Note: the PDK is modified. The flow below ran on IHP SG13G2 with a modified .lib file, in which the cells' delays, pin capacitances and power were randomly rescaled. The results are therefore not those of the original IHP SG13G2. The other PDK files (.lef, .gds, wire RC) are unchanged.

`src/rtl/alu_pkg.sv`:
```
// Shared definitions for the ALU arbiter: opcode encoding, legality check and
// FSM state encoding.
package alu_pkg;

  localparam logic [3:0] ALU_NOP = 4'b0000;
  localparam logic [3:0] ALU_ADD = 4'b0001;
  localparam logic [3:0] ALU_OR  = 4'b0010;
  localparam logic [3:0] ALU_AND = 4'b0100;
  localparam logic [3:0] ALU_XOR = 4'b1000;
  localparam logic [3:0] ALU_SL  = 4'b0011;
  localparam logic [3:0] ALU_SR  = 4'b0101;
  localparam logic [3:0] ALU_SEQ = 4'b0110;
  localparam logic [3:0] ALU_SLT = 4'b1001;

  typedef enum logic [1:0] {
    ST_IDLE = 2'b00,
    ST_EXEC = 2'b01,
    ST_RESP = 2'b10
  } state_t;

  function automatic logic op_legal(input logic [3:0] op);
    case (op)
      ALU_ADD, ALU_OR, ALU_AND, ALU_XOR,
      ALU_SL, ALU_SR, ALU_SEQ, ALU_SLT: op_legal = 1'b1;
      default:                          op_legal = 1'b0;
    endcase
  endfunction

endpackage

```
`src/rtl/alu_arbiter_rr_arb2.sv`:
```
// Two-way round-robin arbiter: ready generation plus the favour pointer,
// which always points away from the most recently granted requester.
module rr_arb2
  import alu_pkg::*;
(
  input  logic clk,
  input  logic rst_n,
  input  logic en,
  input  logic valid0,
  input  logic valid1,
  output logic ready0,
  output logic ready1
);

  logic ptr;

  // Grant the favoured requester, or whichever one is alone in asking.
  always_comb begin
    ready0 = en & valid0 & (~ptr | ~valid1);
    ready1 = en & valid1 & (ptr | ~valid0);
  end

  // Pointer flips to the other requester on every accepted request.
  always_ff @(posedge clk) begin
    if (!rst_n) begin
      ptr <= 1'b0;
    end else if (ready0) begin
      ptr <= 1'b1;
    end else if (ready1) begin
      ptr <= 1'b0;
    end else begin
      ptr <= ptr;
    end
  end

endmodule

```
`src/rtl/alu_arbiter.sv`:
```
// Shares one registered ALU between two requesters, one transaction at a time:
// accept, execute for a fixed latency, then hold the response until consumed.
module alu_arbiter
  import alu_pkg::*;
#(
  parameter int N       = 16,
  parameter int ALU_LAT = 1
) (
  input  logic         clk,
  input  logic         rst_n,
  input  logic         req0_valid,
  output logic         req0_ready,
  input  logic [3:0]   req0_op,
  input  logic [N-1:0] req0_a,
  input  logic [N-1:0] req0_b,
  input  logic         req1_valid,
  output logic         req1_ready,
  input  logic [3:0]   req1_op,
  input  logic [N-1:0] req1_a,
  input  logic [N-1:0] req1_b,
  output logic         rsp0_valid,
  input  logic         rsp0_ready,
  output logic [N-1:0] rsp0_data,
  output logic         rsp0_err,
  output logic         rsp1_valid,
  input  logic         rsp1_ready,
  output logic [N-1:0] rsp1_data,
  output logic         rsp1_err,
  output logic [N-1:0] alu_a,
  output logic [N-1:0] alu_b,
  output logic [3:0]   alu_op,
  input  logic [N-1:0] alu_out
);

  localparam int CW = (ALU_LAT < 1) ? 1 : $clog2(ALU_LAT + 1);

  state_t         state, state_nxt;
  logic           gnt, gnt_nxt;
  logic [CW-1:0]  cnt, cnt_nxt;
  logic [N-1:0]   alu_a_nxt, alu_b_nxt;
  logic [3:0]     alu_op_nxt;
  logic           rsp0_valid_nxt, rsp1_valid_nxt;
  logic           rsp0_err_nxt, rsp1_err_nxt;
  logic [N-1:0]   rsp0_data_nxt, rsp1_data_nxt;
  logic           arb_en;
  logic [3:0]     sel_op;
  logic [N-1:0]   sel_a, sel_b;

  assign arb_en = (state == ST_IDLE);

  rr_arb2 u_rr (
    .clk    (clk),
    .rst_n  (rst_n),
    .en     (arb_en),
    .valid0 (req0_valid),
    .valid1 (req1_valid),
    .ready0 (req0_ready),
    .ready1 (req1_ready)
  );

  // Route the granted requester's operation into the latch path.
  always_comb begin
    if (req1_ready) begin
      sel_op = req1_op;
      sel_a  = req1_a;
      sel_b  = req1_b;
    end else begin
      sel_op = req0_op;
      sel_a  = req0_a;
      sel_b  = req0_b;
    end
  end

  // State register.
  always_ff @(posedge clk) begin
    if (!rst_n) begin
      state <= ST_IDLE;
    end else begin
      state <= state_nxt;
    end
  end

  // Next-state and next-value logic; every register holds unless told otherwise.
  always_comb begin
    state_nxt      = state;
    gnt_nxt        = gnt;
    cnt_nxt        = cnt;
    alu_a_nxt      = alu_a;
    alu_b_nxt      = alu_b;
    alu_op_nxt     = alu_op;
    rsp0_valid_nxt = rsp0_valid;
    rsp1_valid_nxt = rsp1_valid;
    rsp0_err_nxt   = rsp0_err;
    rsp1_err_nxt   = rsp1_err;
    rsp0_data_nxt  = rsp0_data;
    rsp1_data_nxt  = rsp1_data;
    case (state)
      ST_IDLE: begin
        if (req0_ready || req1_ready) begin
          gnt_nxt = req1_ready;
          if (op_legal(sel_op)) begin
            state_nxt  = ST_EXEC;
            cnt_nxt    = CW'(ALU_LAT);
            alu_a_nxt  = sel_a;
            alu_b_nxt  = sel_b;
            alu_op_nxt = sel_op;
          end else if (req1_ready) begin
            // Illegal opcodes bypass the ALU and answer with an error.
            state_nxt      = ST_RESP;
            rsp1_valid_nxt = 1'b1;
            rsp1_err_nxt   = 1'b1;
            rsp1_data_nxt  = {N{1'b0}};
          end else begin
            state_nxt      = ST_RESP;
            rsp0_valid_nxt = 1'b1;
            rsp0_err_nxt   = 1'b1;
            rsp0_data_nxt  = {N{1'b0}};
          end
        end else begin
          state_nxt = ST_IDLE;
        end
      end
      ST_EXEC: begin
        if (cnt == {CW{1'b0}}) begin
          state_nxt  = ST_RESP;
          alu_op_nxt = ALU_NOP;
          if (gnt) begin
            rsp1_valid_nxt = 1'b1;
            rsp1_err_nxt   = 1'b0;
            rsp1_data_nxt  = alu_out;
          end else begin
            rsp0_valid_nxt = 1'b1;
            rsp0_err_nxt   = 1'b0;
            rsp0_data_nxt  = alu_out;
          end
        end else begin
          cnt_nxt = cnt - CW'(1'b1);
        end
      end
      ST_RESP: begin
        if (gnt && rsp1_ready) begin
          rsp1_valid_nxt = 1'b0;
          state_nxt      = ST_IDLE;
        end else if (!gnt && rsp0_ready) begin
          rsp0_valid_nxt = 1'b0;
          state_nxt      = ST_IDLE;
        end else begin
          state_nxt = ST_RESP;
        end
      end
      default: begin
        state_nxt = ST_IDLE;
      end
    endcase
  end

  // Datapath and response registers.
  always_ff @(posedge clk) begin
    if (!rst_n) begin
      gnt        <= 1'b0;
      cnt        <= {CW{1'b0}};
      alu_a      <= {N{1'b0}};
      alu_b      <= {N{1'b0}};
      alu_op     <= ALU_NOP;
      rsp0_valid <= 1'b0;
      rsp1_valid <= 1'b0;
      rsp0_err   <= 1'b0;
      rsp1_err   <= 1'b0;
      rsp0_data  <= {N{1'b0}};
      rsp1_data  <= {N{1'b0}};
    end else begin
      gnt        <= gnt_nxt;
      cnt        <= cnt_nxt;
      alu_a      <= alu_a_nxt;
      alu_b      <= alu_b_nxt;
      alu_op     <= alu_op_nxt;
      rsp0_valid <= rsp0_valid_nxt;
      rsp1_valid <= rsp1_valid_nxt;
      rsp0_err   <= rsp0_err_nxt;
      rsp1_err   <= rsp1_err_nxt;
      rsp0_data  <= rsp0_data_nxt;
      rsp1_data  <= rsp1_data_nxt;
    end
  end

endmodule

```
`config.mk`:
```
export PLATFORM = ihp-sg13g2
export DESIGN_NAME = alu_arbiter
export DESIGN_NICKNAME = d
export VERILOG_FILES = /design/src/rtl/alu_pkg.sv /design/src/rtl/alu_arbiter_rr_arb2.sv /design/src/rtl/alu_arbiter.sv
export SDC_FILE = /design/constraint.sdc
export NUM_CORES = 1
export LEC_CHECK = 0
export BUFFER_PORTS_ARGS = -buffer_cell sg13g2_buf_2
export CORE_MARGIN = 20
export CORE_UTILIZATION = 47
export CTS_CLUSTER_DIAMETER = 50
export DETAILED_ROUTE_END_ITERATION = 8
export GPL_ROUTABILITY_DRIVEN = 0
export LIB_FILES = /design/modified/sg13g2_stdcell_typ_1p20V_25C.lib
export PLACE_DENSITY = 0.76
export SETUP_SLACK_MARGIN = 0.2
export SYNTH_ARGS = -nofsm -noshare
export SYNTH_HDL_FRONTEND = slang
export SYNTH_SLANG_ARGS = --single-unit
```
`constraint.sdc`:
```
create_clock -name clk -period 2.9 [get_ports clk]
set_clock_uncertainty 0.2 [all_clocks]
set_input_delay 0.145 -clock clk [delete_from_list [all_inputs] [get_ports clk]]
set_output_delay 0.145 -clock clk [all_outputs]
set_load 0.005 [all_outputs]
```
`ihp-sg13g2_excerpts/config.mk`:
```
# Excerpt of ihp-sg13g2/config.mk
# A value set with ?= is a default, which the design's own settings replace.
export DONT_USE_CELLS += \
sg13g2_lgcp_1 \
sg13g2_sighold \
sg13g2_slgcp_1 \
sg13g2_dfrbp_2
export MIN_ROUTING_LAYER    ?= Metal2
export MAX_ROUTING_LAYER    ?= Metal5
```
`ihp-sg13g2_excerpts/tech.lef`:
```
# Excerpt of ihp-sg13g2/lef/sg13g2_tech.lef
LAYER Metal1
  TYPE ROUTING ;
  DIRECTION HORIZONTAL ;
  PITCH 0.42 ;
  WIDTH 0.16 ;
END Metal1
LAYER Metal2
  TYPE ROUTING ;
  DIRECTION VERTICAL ;
  PITCH 0.48 ;
  WIDTH 0.20 ;
END Metal2
LAYER Metal3
  TYPE ROUTING ;
  DIRECTION HORIZONTAL ;
  PITCH 0.42 ;
  WIDTH 0.20 ;
END Metal3
LAYER Metal4
  TYPE ROUTING ;
  DIRECTION VERTICAL ;
  PITCH 0.48 ;
  WIDTH 0.20 ;
END Metal4
LAYER Metal5
  TYPE ROUTING ;
  DIRECTION HORIZONTAL ;
  PITCH 0.42 ;
  WIDTH 0.20 ;
END Metal5
# Excerpt of ihp-sg13g2/lef/sg13g2_stdcell.lef
SITE CoreSite
  CLASS CORE ;
  SIZE 0.48 BY 3.78 ;
END CoreSite
```
`ihp-sg13g2_excerpts/setRC.tcl`:
```
# Excerpt of ihp-sg13g2/setRC.tcl
# kohm/um and pF/um, for estimates until the routed wires are extracted.
set_layer_rc -layer Metal2 -resistance 2.53519E-03 -capacitance 1.69121E-04
set_layer_rc -layer Metal3 -resistance 1.54329E-03 -capacitance 1.82832E-04
set_layer_rc -layer Metal4 -resistance 6.31424E-04 -capacitance 1.66454E-04
set_layer_rc -layer Metal5 -resistance 6.84051E-04 -capacitance 8.57431E-05
set_wire_rc -signal -resistance 2.07259E-03 -capacitance 1.73072E-04
set_wire_rc -clock -resistance 2.48603E-03 -capacitance 1.44812E-04
```
`ihp-sg13g2_excerpts/modified/cells.lib`:
```
/* Modified .lib (not the original IHP SG13G2 values) */
/* An excerpt, not the whole library; the values are the modified ones that the flow read. Cells:
   for some kinds of gate, the type with the most total area after synthesis (run 1). It also covers
   part of the worst setup path after layout (run 1). Delay tables are given for some arcs of that
   path, cut to the rows and columns near its slews and loads. Of an arc's conditions, only those
   that set its delay on the path are kept. Further tables are examples, with their first few index
   points only. Other cells, attributes and tables are omitted. */
/* /design/modified/sg13g2_stdcell_typ_1p20V_25C.lib (modified) */
library (sg13g2_stdcell_typ_1p20V_25C) {
  delay_model : table_lookup;
  capacitive_load_unit (1,pf);
  leakage_power_unit : "1pW";
  time_unit : "1ns";
  voltage_unit : "1V";
  nom_voltage : 1.2;
  power_lut_template (POWER_7x7ds1) {
    variable_1 : input_transition_time;
    variable_2 : total_output_net_capacitance;
  }
  lu_table_template (TIMING_DELAY_7x7ds1) {
    variable_1 : input_net_transition;
    variable_2 : total_output_net_capacitance;
  }
  power_lut_template (passive_POWER_7x1ds1) {
    variable_1 : input_transition_time;
  }
  cell (sg13g2_a22oi_1) {
    area : 10.8486;
    cell_leakage_power : 161.083;
    pin (Y) {
      direction : "output";
      function : "!((A1*A2)+(B1*B2))";
      timing () {
        related_pin : "A1";
        timing_sense : negative_unate;
        timing_type : combinational;
        cell_rise (TIMING_DELAY_7x7ds1) {
          index_1 ("0.0186, 0.0966, 0.174");
          index_2 ("0.001, 0.0234, 0.039");
          values ( \
            "0.0675941, 0.231937, 0.344676", \
            "0.102535, 0.27357, 0.386775", \
            "0.123313, 0.308224, 0.422441" \
          );
        }
      }
    }
    pin (A1) {
      direction : "input";
      capacitance : 0.00372433;
    }
    pin (A2) {
      direction : "input";
      capacitance : 0.00371483;
    }
    pin (B1) {
      direction : "input";
      capacitance : 0.00364544;
    }
    pin (B2) {
      direction : "input";
      capacitance : 0.00361847;
    }
  }
  cell (sg13g2_and2_1) {
    area : 9.072;
    cell_leakage_power : 210.543;
    pin (X) {
      direction : "output";
      function : "(A*B)";
    }
    pin (A) {
      direction : "input";
      capacitance : 0.0032799;
    }
    pin (B) {
      direction : "input";
      capacitance : 0.00327159;
    }
  }
  cell (sg13g2_and3_2) {
    area : 12.7008;
    pin (X) {
      direction : "output";
      function : "(A*B*C)";
      timing () {
        related_pin : "A";
        timing_sense : positive_unate;
        timing_type : combinational;
        cell_rise (TIMING_DELAY_7x7ds1) {
          index_1 ("0.0966, 0.174");
          index_2 ("0.001, 0.0468");
          values ( \
            "0.227363, 0.365696", \
            "0.269931, 0.410686" \
          );
        }
      }
    }
    pin (A) {
      direction : "input";
      capacitance : 0.00329525;
    }
    pin (B) {
      direction : "input";
      capacitance : 0.00325591;
    }
    pin (C) {
      direction : "input";
      capacitance : 0.00326091;
    }
  }
  cell (sg13g2_buf_2) {
    area : 9.072;
    pin (X) {
      direction : "output";
      function : "A";
      timing () {
        related_pin : "A";
        timing_sense : positive_unate;
        timing_type : combinational;
        cell_rise (TIMING_DELAY_7x7ds1) {
          index_1 ("0.0186, 0.0966, 0.174");
          index_2 ("0.001, 0.0468");
          values ( \
            "0.0958768, 0.215805", \
            "0.159899, 0.281676", \
            "0.201323, 0.325634" \
          );
        }
      }
    }
    pin (A) {
      direction : "input";
      capacitance : 0.00332646;
    }
  }
  cell (sg13g2_buf_8) {
    area : 23.5872;
    cell_leakage_power : 1115.23;
    pin (X) {
      direction : "output";
      function : "A";
    }
    pin (A) {
      direction : "input";
      capacitance : 0.0108785;
    }
  }
  cell (sg13g2_dfrbpq_1) {
    area : 48.9888;
    cell_leakage_power : 724.933;
    pin (Q) {
      direction : "output";
      function : "IQ";
      timing () {
        related_pin : "CLK";
        timing_sense : non_unate;
        timing_type : rising_edge;
        cell_fall (TIMING_DELAY_7x7ds1) {
          index_1 ("0.0186, 0.0966, 0.174");
          index_2 ("0.0234, 0.039, 0.0648");
          values ( \
            "0.299039, 0.348535, 0.430228", \
            "0.353, 0.402692, 0.484342", \
            "0.389113, 0.438751, 0.520376" \
          );
        }
      }
    }
    pin (CLK) {
      direction : "input";
      capacitance : 0.00371137;
      internal_power () {
        rise_power (passive_POWER_7x1ds1) {
          index_1 ("0.0186, 0.0966, 0.174");
          values ( \
            "0.00695948, 0.00671611, 0.00673275" \
          );
        }
      }
    }
    pin (D) {
      direction : "input";
      capacitance : 0.00190229;
    }
    pin (RESET_B) {
      direction : "input";
      capacitance : 0.00681612;
    }
    ff (IQ,IQN) {
      clear : "RESET_B'";
      clocked_on : "CLK";
      next_state : "D";
    }
  }
  cell (sg13g2_inv_1) {
    area : 5.4432;
    cell_leakage_power : 76.2339;
    pin (Y) {
      direction : "output";
      function : "!(A)";
      timing () {
        related_pin : "A";
        timing_sense : negative_unate;
        timing_type : combinational;
        cell_rise (TIMING_DELAY_7x7ds1) {
          index_1 ("0.0186, 0.0966, 0.174");
          index_2 ("0.001, 0.0234, 0.039");
          values ( \
            "0.0242663, 0.100178, 0.151202", \
            "0.0470034, 0.150307, 0.203364", \
            "0.058362, 0.190015, 0.24926" \
          );
        }
      }
    }
    pin (A) {
      direction : "input";
      capacitance : 0.00306817;
    }
  }
  cell (sg13g2_mux2_1) {
    area : 18.144;
    cell_leakage_power : 325.167;
    pin (X) {
      direction : "output";
      function : "(!S*A0)+(S*A1)";
      timing () {
        related_pin : "S";
        timing_sense : positive_unate;
        timing_type : combinational;
        when : "(!A0 * A1)";
        cell_rise (TIMING_DELAY_7x7ds1) {
          index_1 ("0.0186, 0.0966, 0.174");
          index_2 ("0.001, 0.0234");
          values ( \
            "0.0897688, 0.166669", \
            "0.12589, 0.203445", \
            "0.151754, 0.230537" \
          );
        }
      }
      internal_power () {
        related_pin : "S";
        rise_power (POWER_7x7ds1) {
          index_1 ("0.0186, 0.0966, 0.174");
          index_2 ("0.001, 0.0234, 0.039");
          values ( \
            "0.00490146, 0.00510698, 0.00512183", \
            "0.00485213, 0.00504723, 0.00507877", \
            "0.00483528, 0.00499215, 0.00502542" \
          );
        }
      }
    }
    pin (A0) {
      direction : "input";
      capacitance : 0.00350349;
    }
    pin (A1) {
      direction : "input";
      capacitance : 0.00363461;
    }
    pin (S) {
      direction : "input";
      capacitance : 0.00636339;
    }
  }
  cell (sg13g2_nand2_1) {
    area : 7.2576;
    pin (Y) {
      direction : "output";
      function : "!(A*B)";
      timing () {
        related_pin : "B";
        timing_sense : negative_unate;
        timing_type : combinational;
        cell_fall (TIMING_DELAY_7x7ds1) {
          index_1 ("0.0186, 0.0966");
          index_2 ("0.001, 0.0234");
          values ( \
            "0.0669663, 0.244814", \
            "0.114016, 0.315265" \
          );
        }
      }
    }
    pin (A) {
      direction : "input";
      capacitance : 0.0031168;
    }
    pin (B) {
      direction : "input";
      capacitance : 0.00321637;
    }
  }
  cell (sg13g2_nand3_1) {
    area : 9.072;
    cell_leakage_power : 183.088;
    pin (Y) {
      direction : "output";
      function : "!(A*B*C)";
    }
    pin (A) {
      direction : "input";
      capacitance : 0.00311015;
    }
    pin (B) {
      direction : "input";
      capacitance : 0.00325025;
    }
    pin (C) {
      direction : "input";
      capacitance : 0.0032175;
    }
  }
  cell (sg13g2_nor2_2) {
    area : 10.8864;
    pin (Y) {
      direction : "output";
      function : "!(A+B)";
      timing () {
        related_pin : "B";
        timing_sense : negative_unate;
        timing_type : combinational;
        cell_rise (TIMING_DELAY_7x7ds1) {
          index_1 ("0.0966, 0.174, 0.3294");
          index_2 ("0.0234, 0.039");
          values ( \
            "0.154561, 0.208713", \
            "0.187471, 0.246413", \
            "0.237797, 0.309357" \
          );
        }
      }
    }
    pin (A) {
      direction : "input";
      capacitance : 0.00760235;
    }
    pin (B) {
      direction : "input";
      capacitance : 0.00734166;
    }
  }
  cell (sg13g2_nor3_2) {
    area : 16.3296;
    cell_leakage_power : 196.853;
    pin (Y) {
      direction : "output";
      function : "!(A+B+C)";
      internal_power () {
        related_pin : "C";
        rise_power (POWER_7x7ds1) {
          index_1 ("0.0186, 0.0966");
          index_2 ("0.001, 0.0468");
          values ( \
            "0.00350335, 0.00397254", \
            "0.00339627, 0.00370078" \
          );
        }
      }
    }
    pin (A) {
      direction : "input";
      capacitance : 0.00754519;
    }
    pin (B) {
      direction : "input";
      capacitance : 0.00753486;
    }
    pin (C) {
      direction : "input";
      capacitance : 0.00729912;
    }
  }
  cell (sg13g2_o21ai_1) {
    area : 9.072;
    cell_leakage_power : 141.837;
    pin (Y) {
      direction : "output";
      function : "!((A1+A2)*B1)";
      timing () {
        related_pin : "A2";
        timing_sense : negative_unate;
        timing_type : combinational;
        cell_rise (TIMING_DELAY_7x7ds1) {
          index_1 ("0.0186, 0.0966, 0.174, 0.3294");
          index_2 ("0.001, 0.0234, 0.039");
          values ( \
            "0.057899, 0.2142, 0.320499", \
            "0.0870184, 0.249472, 0.356119", \
            "0.107457, 0.283927, 0.391007", \
            "0.136943, 0.347977, 0.461368" \
          );
        }
      }
    }
    pin (A1) {
      direction : "input";
      capacitance : 0.00310183;
    }
    pin (A2) {
      direction : "input";
      capacitance : 0.00307335;
    }
    pin (B1) {
      direction : "input";
      capacitance : 0.00295286;
    }
  }
  cell (sg13g2_or2_1) {
    area : 9.072;
    cell_leakage_power : 186.13;
    pin (X) {
      direction : "output";
      function : "(A+B)";
      timing () {
        related_pin : "A";
        timing_sense : positive_unate;
        timing_type : combinational;
        cell_rise (TIMING_DELAY_7x7ds1) {
          index_1 ("0.0186, 0.0966, 0.174");
          index_2 ("0.001, 0.0234, 0.039");
          values ( \
            "0.0986417, 0.214097, 0.290104", \
            "0.163678, 0.280049, 0.35615", \
            "0.20562, 0.323512, 0.399541" \
          );
        }
      }
    }
    pin (A) {
      direction : "input";
      capacitance : 0.00330813;
    }
    pin (B) {
      direction : "input";
      capacitance : 0.00307814;
    }
  }
  cell (sg13g2_tiehi) {
    area : 7.2576;
    cell_leakage_power : 92.9058;
    pin (L_HI) {
      direction : "output";
      function : "1";
    }
  }
}
```
Results with the modified .lib:
# Cells and area after synthesis (run 1), for the excerpt's cell types
[synth_cells_by_type]
columns = ["cell_type", "n", "area_um2"]
rows = [
  ["dfrbpq_1", 77, 3772.1],
  ["mux2_1", 37, 671.3],
  ["nor3_2", 31, 506.2],
  ["nand3_1", 50, 453.6],
  ["buf_8", 12, 283.0],
  ["o21ai_1", 24, 217.7],
  ["a22oi_1", 19, 206.1],
  ["nand2_1", 10, 72.6],
  ["buf_2", 7, 63.5],
  ["inv_1", 7, 38.1],
  ["and2_1", 3, 27.2],
  ["or2_1", 3, 27.2],
  ["nor2_2", 2, 21.8],
  ["and3_2", 1, 12.7],
  ["tiehi", 1, 7.3],
  ["types not in the excerpt (14)", 151, 1444.3],
  ["total", 435, 7824.8],
]

# Cell delays on the worst setup path of the routed design (run 1)
# Extracted parasitics: loads include the wires, and delays are computed at the effective capacitance, not at the whole load.
[layout_path_start]
path_kind = "reg-to-reg"
launch_clock_arrival_ns = 0.6723
[layout_arcs]
columns = ["cell_type", "arc", "edges", "input_wire_delay_ns", "in_slew_ns", "load_cap_pF", "arc_delay_ns"]
rows = [
  ["dfrbpq_1", "CLK->Q", "rise->fall", 0.0000, 0.0744, 0.0321, 0.3650],
  ["nor2_2", "B->Y", "fall->rise", 0.0004, 0.1482, 0.0261, 0.1864],
  ["and3_2", "A->X", "rise->rise", 0.0004, 0.1592, 0.0156, 0.3065],
  ["buf_2", "A->X", "rise->rise", 0.0001, 0.0914, 0.0371, 0.2512],
  ["mux2_1", "S->X", "rise->rise", 0.0005, 0.1458, 0.0055, 0.1580],
  ["dlygate4sd3_1", "A->X", "rise->rise", 0.0000, 0.0467, 0.0050, 0.6390],
  ["nand2_1", "B->Y", "rise->fall", 0.0000, 0.0710, 0.0065, 0.1464],
  ["o21ai_1", "A2->Y", "fall->rise", 0.0001, 0.1653, 0.0084, 0.1628],
]
[layout_path_end]
arrival_time_ns = 2.8892
required_ns = 3.1728
path_slack_ns = 0.2837

Results with the modified .lib:
==> metrics.yaml, run 1 <==
drt-pass1-iter-count: 4
max_slew_margin_pct: 80.6
grt_pass1_wl_um: 33800
start_util_pct: 48.8
placed_area_um2: 9770
rows: 33
cts.sinks: 77
postRouteAntennaNets: 0
grt_use_total_pct: 10.5
failed_checks: "fanout limit"
yosysUniqueCellTypes: 29
insertion_delay_ns: 0.68
holdWs_ns: 0.0239
rr_worst_depth: 7
swShare_pct: 33.0
setup_viol: 0
hpwl_um: 15600
drive_above_1_share_pct: 28.2
drv_cap: 0
hold_violations: 0
yosysWarnings: 1
pwr-share-seq_pct: 46.7
dp_slack_ns: 0.301
ys_ff_latch: 77
peakVddDrop_v: 0.00371
holdPathStages: 5
postSynthAreaPerCell_um2: 18.0
cp_max_fo: 6
p_clk_share_pct: 28.3
slowest_delay_ns: 0.64
port_buffers: 167
seq_area_frac_synth_pct: 48.2
path_clk_slew_ns: 0.08
drt-wirelength-per-cell_um: 27.1
slowest_stage: "dlygate4sd3_1"
cts_buffer_depth: 2
powerDensity_nw_per_um2: 189
final_cell_count_no_fill: 820
syn2layout_area_growth_pct: 51.5
fillers: 677
drc_errors: 0
grt_pass1_vias: 4697
intPower_mw: 1.50
cts_buffers: 17
worst_pin_slew_ns: 0.487
finalSetupTns_ns: 0
finish.utilization_pct: 73.9
netlist_area_um2: 7830
num-nets-final: 913
dr_total_vias: 4707
design_area_um2: 11900
drt_iter0_markers: 273
cts_tree: "built"
power_switching_mw: 0.738
drv_fanout: 1
netlist_instances: 435
die_y_um: 169
worstSetupEndpointType: "flip-flop"
cts_root_buf: "buf_4"
min_period_ns: 2.62
antenna_cells: 0
finalCritPeriodShare_pct: 90.2
htreeDepth: 4
criticalPathCategory: "flip-flop to flip-flop"
fmax_mhz: 382
critPathArrivalTime_ns: 2.89
combinationalPowerShare_pct: 25.0
dieArea_um2: 28600
vias_per_cell: 5.74
fp.dieW_um: 169
io_pins: 168
drt_wl_total_um: 22200
dp_cells: 698
crit_chain: "nor2_2, and3_2, buf_2, mux2_1, dlygate4sd3_1, nand2_1, o21ai_1"
rsz0062_at_grt: "true"
p_leak_nw: 570
outcome: "finished, violations left"
core_um2: 16000
cp_data_required_time_ns: 3.17
taps: 0
grt_max_degree: 17
min_path_type: "input pin to flip-flop"
antenna_found_initial: 0
totalPowerFinal_mw: 2.24
timing.final.ws_setup_ns: 0.284
slew_viol_final: 0
gr-total-overflow: 0
startpoint_type: "flip-flop"
==> area by class of cell <==
| type | instances | area (µm²) | area share, % |
|---|---|---|---|
| sequential | 77 | 3770 | 31.8 |
| timing repair buffer | 329 | 3620 | 30.5 |
| multi-input combinational | 310 | 3450 | 29.1 |
| tie | 77 | 559 | 4.71 |
| clock buffer | 20 | 419 | 3.53 |
| inverter | 7 | 38.1 | 0.321 |
==> registers in the layout, summed over array words and instances (netlist names), 2 cells and up <==
signal,count
alu_a,16
alu_b,16
alu_op,4
rsp0_data,16
rsp1_data,16
state,2
==> worst max-delay path, delay by kind of cell (launching register included) <==
kind	cells	cell delay (ns)
compound gates	1	0.16
buf+inv	2	0.89
flops	1	0.36
mux	1	0.16
simple gates	3	0.65
==> repair_timing <==
item / 4_1_cts / 5_1_grt
hold endpoints to repair: 74 / 0
pin swaps: 1 / 1
gates resized for setup: 3 / 7
endpoints found under the setup margin: 1 / 18
setup buffers: 1 / 2
hold buffers: 99 / 0
==> placed cells by master, fill, tap and decap left out, types with 33 or more instances in the layout <==
cell type / n
tiehi: 77
nor2_1: 35
dfrbpq_1: 76
mux2_1: 37
nand3_1: 50
dlygate4sd3_1: 97
nor2b_1: 33
buf_2: 175
buf_1: 56
nand4_1: 35
==> power groups by stage <==
| stage | Combinational, mW | Clock, mW | Sequential, mW |
|---|---|---|---|
| 3_3_place_gp | 0.458 | 0 | 1.06 |
| 4_1_cts | 0.543 | 0.647 | 1.04 |
| 3_5_place_dp | 0.474 | 0 | 1.06 |
| 2_1_floorplan | 0.329 | 0 | 1.05 |
| 6_report | 0.560 | 0.633 | 1.04 |
| 5_1_grt | 0.612 | 0.687 | 1.05 |
==> synthesized netlist by cell type <==
cell / number / area [µm²]
and2_1: 3 / 27.2
nand3_1: 50 / 454
inv_1: 7 / 38.1
nor3_2: 31 / 506
nor3_1: 5 / 45.4
buf_2: 7 / 63.5
a22oi_1: 19 / 206
nor4_1: 2 / 21.8
buf_4: 3 / 43.5
nand4_1: 35 / 381
nand2_1: 10 / 72.6
tiehi: 1 / 7.26
or2_1: 3 / 27.2
a21o_1: 3 / 38.1
buf_1: 17 / 123
o21ai_1: 24 / 218
nor2_1: 35 / 254
dfrbpq_1: 77 / 3770
and3_1: 2 / 25.4
nor2_2: 2 / 21.8
nor2b_1: 33 / 299
a21oi_1: 6 / 54.4
buf_16: 1 / 45.4
mux2_1: 37 / 671
a221oi_1: 5 / 72.6
nand2_2: 2 / 21.8
and3_2: 1 / 12.7
buf_8: 12 / 283
nand2b_1: 2 / 18.1
==> cell families (layout without fill, tap and decap cells) <==
family | after synthesis | count (layout) | share of synthesized area (%)
AOI/OAI and AO/OA | 57 | 57 | 7.53
buffers and inverters | 47 | 356 | 7.63
DFF | 77 | 77 | 48.2
muxes | 37 | 37 | 8.58
other | 1 | 77 | 0.0928
and+or+nand+nor | 216 | 216 | 28.0
==> final timing paths <==
kind | slack [ns] | end | start
min reg2reg | 0.27 | rsp1_err$_SDFFE_PN0P_ | rsp1_err$_SDFFE_PN0P_
max | 0.28 | alu_op[0]$_SDFFE_PN0P_ | state[0]$_SDFFE_PN0P_
min | 0.02 | rsp1_err$_SDFFE_PN0P_ | req1_op[3]
max reg2reg | 0.28 | alu_op[0]$_SDFFE_PN0P_ | state[0]$_SDFFE_PN0P_
==> routing by layer <==
| metal | wire length (µm) | track usage [%] | vias to the layer above |
|---|---|---|---|
| Metal3 | 8500 | 14.0 | 194 |
| Metal2 | 12700 | 29.8 | 2184 |
| Metal1 | - | - | 2329 |
| Metal5 | 0 | 0 | - |
| Metal4 | 1080 | 0.386 | 0 |
No activity file was read; power rests on OpenSTA's default activity.
==> run 2: changes to the inputs <==
==> constraint.sdc (replaced) <==
create_clock -name clk -period 3.25 [get_ports clk]
set_clock_uncertainty 0.2 [all_clocks]
set_input_delay 0.1625 -clock clk [delete_from_list [all_inputs] [get_ports clk]]
set_output_delay 0.1625 -clock clk [all_outputs]
set_load 0.1 [all_outputs]
Results with the modified .lib:
==> metrics.yaml, run 2 (synthesis results as in run 1) <==
worstSetupEndpointType: "flip-flop"
num-nets-final: 916  # +0.33%
antenna_cells: 0  # unchanged
htreeDepth: 4  # unchanged
insertion_delay_ns: 0.68  # about the same
worst_pin_slew_ns: 0.564  # +0.0773 ns
gr-total-overflow: 0  # unchanged
fillers: 674  # -0.44%
path_clk_slew_ns: 0.08  # about the same
design_area_um2: 11900  # +0.26%
peakVddDrop_v: 0.00292  # -21%
min_path_type: "input pin to flip-flop"
rows: 33  # unchanged
fmax_mhz: 347  # -9.1%
antenna_found_initial: 0  # unchanged
vias_per_cell: 5.63  # -2.0%
p_clk_share_pct: 24.5  # -3.8 points
finalSetupTns_ns: 0  # unchanged
outcome: "finished, violations left"
final_common_cell: "buf_2"
drt-wirelength-per-cell_um: 26.8  # -1.1%
multi_input_area_um2: 3450  # unchanged
hold_violations: 0  # unchanged
regArea_um2: 3770  # about the same
fp.dieW_um: 169  # unchanged
critPathArrivalTime_ns: 3.19  # +0.30 ns
placed_area_um2: 9770  # about the same
taps: 0  # unchanged
cp_data_required_time_ns: 3.56  # +0.39 ns
intPower_mw: 1.34  # -11%
cts_tree: "built"
drive_above_1_share_pct: 27.8  # -0.35 points
core_um2: 16000  # unchanged
cp_max_fo: 7  # +1
cts_buffer_depth: 2  # unchanged
syn2layout_area_growth_pct: 51.9
max_slew_margin_pct: 77.5  # -3.1 points
powerDensity_nw_per_um2: 196  # +3.9%
slew_viol_final: 0  # unchanged
failed_checks: "fanout limit"
start_util_pct: 48.8  # unchanged
drc_errors: 0  # unchanged
criticalPathCategory: "flip-flop to flip-flop"
cts_root_buf: "buf_4"
p_leak_nw: 569  # about the same
grt_pass1_wl_um: 33500  # -0.68%
finalCritPeriodShare_pct: 88.6  # -1.6 points
drt-pass1-iter-count: 4  # unchanged
cts_buffers: 17  # unchanged
setup_viol: 0  # unchanged
swShare_pct: 42.4  # +9.4 points
min_period_ns: 2.88  # +0.263 ns
drt_iter0_markers: 349  # +28%
pwr-share-seq_pct: 39.9  # -6.8 points
drt_wl_total_um: 22100  # -0.76%
drv_fanout: 1  # unchanged
port_buffers: 167  # unchanged
grt_max_degree: 17  # unchanged
grt_pass1_vias: 4764  # +1.4%
drv_cap: 0  # unchanged
hpwl_um: 15500  # -0.42%
final_cell_mix: "buf_2 (174), dlygate4sd3_1 (100), dfrbpq_1 (77), tiehi (77), buf_1 (59)"
dr_total_vias: 4631  # -1.6%
startpoint_type: "flip-flop"
io_pins: 168  # unchanged
rsz0062_at_grt: "false"
die_y_um: 169  # unchanged
power_switching_mw: 0.988  # +34%
postRouteAntennaNets: 0  # unchanged
dieArea_um2: 28600  # unchanged
cts.sinks: 77  # unchanged
combinationalPowerShare_pct: 35.5  # +10 points
grt_use_total_pct: 10.5  # -0.028 points
-- run 2: final timing paths --
| kind | end | cells past startpoint | startpoint | slack, ns |
|---|---|---|---|---|
| max | rsp1_data[14]$_SDFFE_PN0P_ | 7 | state[0]$_SDFFE_PN0P_ | 0.37 |
| min | rsp1_err$_SDFFE_PN0P_ | 5 | req1_op[0] | 0.02 |
| max reg2reg | rsp1_data[14]$_SDFFE_PN0P_ | 7 | state[0]$_SDFFE_PN0P_ | 0.37 |
| min reg2reg | alu_op[0]$_SDFFE_PN0P_ | 2 | alu_op[0]$_SDFFE_PN0P_ | 0.27 |
-- run 2: routing by layer --
| layer | GRT usage (%) | wire length, µm |
|---|---|---|
| Metal2 | 29.3 | 12700 |
| Metal3 | 13.9 | 8290 |
| Metal4 | 0.884 | 1110 |
| Metal5 | 0 | 9 |
-- run 2: what timing repair did --
action | CTS | global route
resized for setup | 4 | 3
setup endpoints to repair | 1 | 10
endpoints found under the hold margin | 73 | 0
pin swaps | 0 | 2
setup buffers | 0 | 5
hold buffers | 100 | 0
-- run 2: area by class of cell --
class / count / share of cell area [%]
inverters: 7 / 0.321
clock buffers: 20 / 3.53
multi-input cells: 310 / 29.0
flip-flops and latches: 77 / 31.7
tie cells: 77 / 4.70
repair buffers: 332 / 30.7
-- run 2: critical path: stages, from the launching register on --
cell and delay [ns]:
dfrbpq_1 0.39, nor2b_1 0.32, nand2_2 0.24, nor3_2 0.20
buf_1 0.36, a22oi_1 0.20, o21ai_1 0.09, dlygate4sd3_1 0.70
-- run 2: power by group through the flow --
| stage | sequential (mW) | combinational (mW) | clock (mW) |
|---|---|---|---|
| 3_3_place_gp | 0.943 | 0.734 | 0 |
| 6_report | 0.930 | 0.828 | 0.572 |
| 5_1_grt | 0.937 | 0.876 | 0.619 |
| 2_1_floorplan | 1.25 | 0.309 | 0 |
| 4_1_cts | 0.929 | 0.810 | 0.583 |
| 3_5_place_dp | 0.948 | 0.747 | 0 |
-- run 2: through the flow --
step,util [%],std cells,total power [mW],worst slack [ns],hold slack (ns)
floorplan,-,511,1.56,0.691,0.143
global placement,60.8,696,1.68,0.566,0.237
detailed placement,60.9,698,1.69,0.315,0.233
CTS,73.8,818,2.32,0.284,0.00633
global route,74.1,823,2.43,0.228,0.0148
finish,74.1,823,2.33,0.371,0.0171
==> run 3: changes to the inputs <==
--- a/config.mk
+++ b/config.mk
@@ -6,7 +6,7 @@
 export NUM_CORES = 1
 export LEC_CHECK = 0
 export BUFFER_PORTS_ARGS = -buffer_cell sg13g2_buf_2
-export CORE_MARGIN = 20
+export CORE_MARGIN = 17
 export CORE_UTILIZATION = 47
 export CTS_CLUSTER_DIAMETER = 50
 export DETAILED_ROUTE_END_ITERATION = 8
Results with the modified .lib:
==> metrics.yaml, run 3 (synthesis results as in run 1) <==
min_path_type: "input pin to flip-flop"
finalCritPeriodShare_pct: 89.4  # +0.85 points
finalSetupTns_ns: 0  # unchanged
io_pins: 168  # unchanged
dp_slack_ns: 0.470  # +0.156 ns
fmax_mhz: 344  # -0.95%
metal2_length_um: 12000  # -5.5%
cts_buffer_depth: 2  # unchanged
rr_worst_depth: 8  # +1
rsz0062_at_grt: "false"
num-nets-final: 910  # -0.66%
fillers: 682  # +1.2%
crit_cells: 5  # -2
drive_above_1_share_pct: 27.4  # -0.41 points
postRouteAntennaNets: 0  # unchanged
dr_total_vias: 4763  # +2.9%
die_y_um: 163  # -3.5%
critPathArrivalTime_ns: 2.54  # -0.65 ns
p_leak_nw: 573  # +0.70%
fp.dieW_um: 163  # -3.5%
drt-wirelength-per-cell_um: 27.0  # +0.80%
startpoint: "state[0]$_SDFFE_PN0P_"
cts_tree: "built"
reg2reg_from: "state[0]$_SDFFE_PN0P_"
r2r_end: "alu_op[2]$_SDFFE_PN0P_"
syn2layout_area_growth_pct: 51.1
setup_viol: 0  # unchanged
cts_buffers: 17  # unchanged
use_metal3_pct: 15.3  # +1.4 points
holdWs_ns: 0.252  # +0.235 ns
wl_metal4_um: 1740  # +58%
design_area_um2: 11800  # -0.52%
finish.utilization_pct: 73.7  # -0.38 points
startpoint_type: "flip-flop"
hpwl_um: 14800  # -4.7%
peakVddDrop_v: 0.00366  # +25%
cts.sinks: 77  # unchanged
grt_max_degree: 17  # unchanged
endpoint: "req1_ready"
drt_iter0_markers: 322  # -7.7%
hold_violations: 0  # unchanged
vias_per_cell: 5.83  # +3.6%
cp_data_required_time_ns: 2.89  # -0.67 ns
port_buffers: 167  # unchanged
drc_errors: 0  # unchanged
dr_wl_metal3_um: 8370  # +0.94%
final_common_cell: "buf_2"
worstSetupEndpointType: "output pin"
metal2_usage_pct: 30.6  # +1.3 points
core_um2: 16000  # unchanged
drv_cap: 0  # unchanged
cts_setup_buffers: 0  # unchanged
grt_pass1_vias: 4746  # -0.38%
totalPowerFinal_mw: 2.32  # -0.60%
rows: 33  # unchanged
crit_chain: "nor2_2, and3_2, buf_1, buf_4, buf_8"
final_cell_mix: "buf_2 (169), dlygate4sd3_1 (99), dfrbpq_1 (77), tiehi (77), buf_1 (59)"
r2r_setup_slack_ns: 0.35  # -0.02 ns
grt_pass1_wl_um: 33500  # -0.11%
start_util_pct: 48.8  # unchanged
insertion_delay_ns: 0.68  # about the same
antenna_cells: 0  # unchanged
timing.final.ws_setup_ns: 0.343  # -0.0276 ns
criticalPathCategory: "flip-flop to output pin"
slowest_stage: "buf_4"
grt_use_total_pct: 11.4  # +0.86 points
failed_checks: "fanout limit"
slowest_delay_ns: 0.38  # -0.32 ns
powerDensity_nw_per_um2: 196  # about the same
htreeDepth: 4  # unchanged
path_delay_family: "buffers and inverters"
cts_root_buf: "buf_4"
min_period_ns: 2.91  # +0.0276 ns
critPathBufInv: 3  # +1
gr-total-overflow: 0  # unchanged
dp_cells: 698  # unchanged
drt_wl_total_um: 22100  # about the same
cp_max_fo: 8  # +1
drv_fanout: 1  # unchanged
dieArea_um2: 26600  # -7.0%
final_cell_count_no_fill: 817  # -0.73%
drt-pass1-iter-count: 5  # +1
outcome: "finished, violations left"
path_clk_slew_ns: 0.08  # about the same
placed_area_um2: 9770  # about the same
busiest_layer: "Metal2"
metal4_usage_pct: 1.51  # +0.63 points
max_slew_margin_pct: 78.8  # +1.3 points
taps: 0  # unchanged
worst_pin_slew_ns: 0.531  # -0.0333 ns
antenna_found_initial: 0  # unchanged
slew_viol_final: 0  # unchanged
[run 3: layout make-up]
class / instances / area, µm² / share of cell area (%)
repair buffers: 326 / 3590 / 30.3
clock buffers: 20 / 419 / 3.54
inverters: 7 / 38.1 / 0.322
flip-flops and latches: 77 / 3770 / 31.9
multi-input cells: 310 / 3450 / 29.2
tie cells: 77 / 559 / 4.73
[run 3: power by group]
part           switching (mW)  internal (mW)  total (mW)
sequential             0.0448          0.883       0.928
clock                   0.304          0.264       0.568
combinational           0.633          0.186       0.820
[run 3: how the worst min path moves through the flow]
| stage | from | endpoint | slack [ns] | depth (start not counted) |
|---|---|---|---|---|
| global placement | u_rr.ptr$_SDFFE_PN0P_ | u_rr.ptr$_SDFFE_PN0P_ | 0.23 | 2 |
| CTS | alu_out[15] | rsp1_data[15]$_SDFFE_PN0P_ | 0.23 | 4 |
| floorplan | alu_out[0] | rsp1_data[0]$_SDFFE_PN0P_ | 0.14 | 2 |
| finish | alu_out[5] | rsp1_data[5]$_SDFFE_PN0P_ | 0.25 | 4 |
| detailed placement | alu_op[3]$_SDFFE_PN0P_ | alu_op[3]$_SDFFE_PN0P_ | 0.24 | 2 |
| global route | alu_out[5] | rsp1_data[5]$_SDFFE_PN0P_ | 0.21 | 4 |
[run 3: worst register-to-register path: stages, from the launching register on]
cell and delay (ns):
dfrbpq_1 0.36, nor2_2 0.18, and3_2 0.33, buf_1 0.37, buf_1 0.40, buf_1 0.40, mux2_1 0.20, nand2_1 0.10
o21ai_1 0.14
[run 3: layer usage]
metal   vias to the layer above  part of all wire (%)
Metal1                     2323                     -
Metal2                     2217                    54
Metal3                      223                    38
Metal4                        0                   7.9
Metal5                        -                     0
[run 3: what timing repair did]
action | CTS | global route
pin swaps | 0 | 0
hold buffers | 99 | 0
setup endpoints to repair | 1 | 1
hold endpoints to repair | 73 | 0
gates resized for setup | 3 | 1
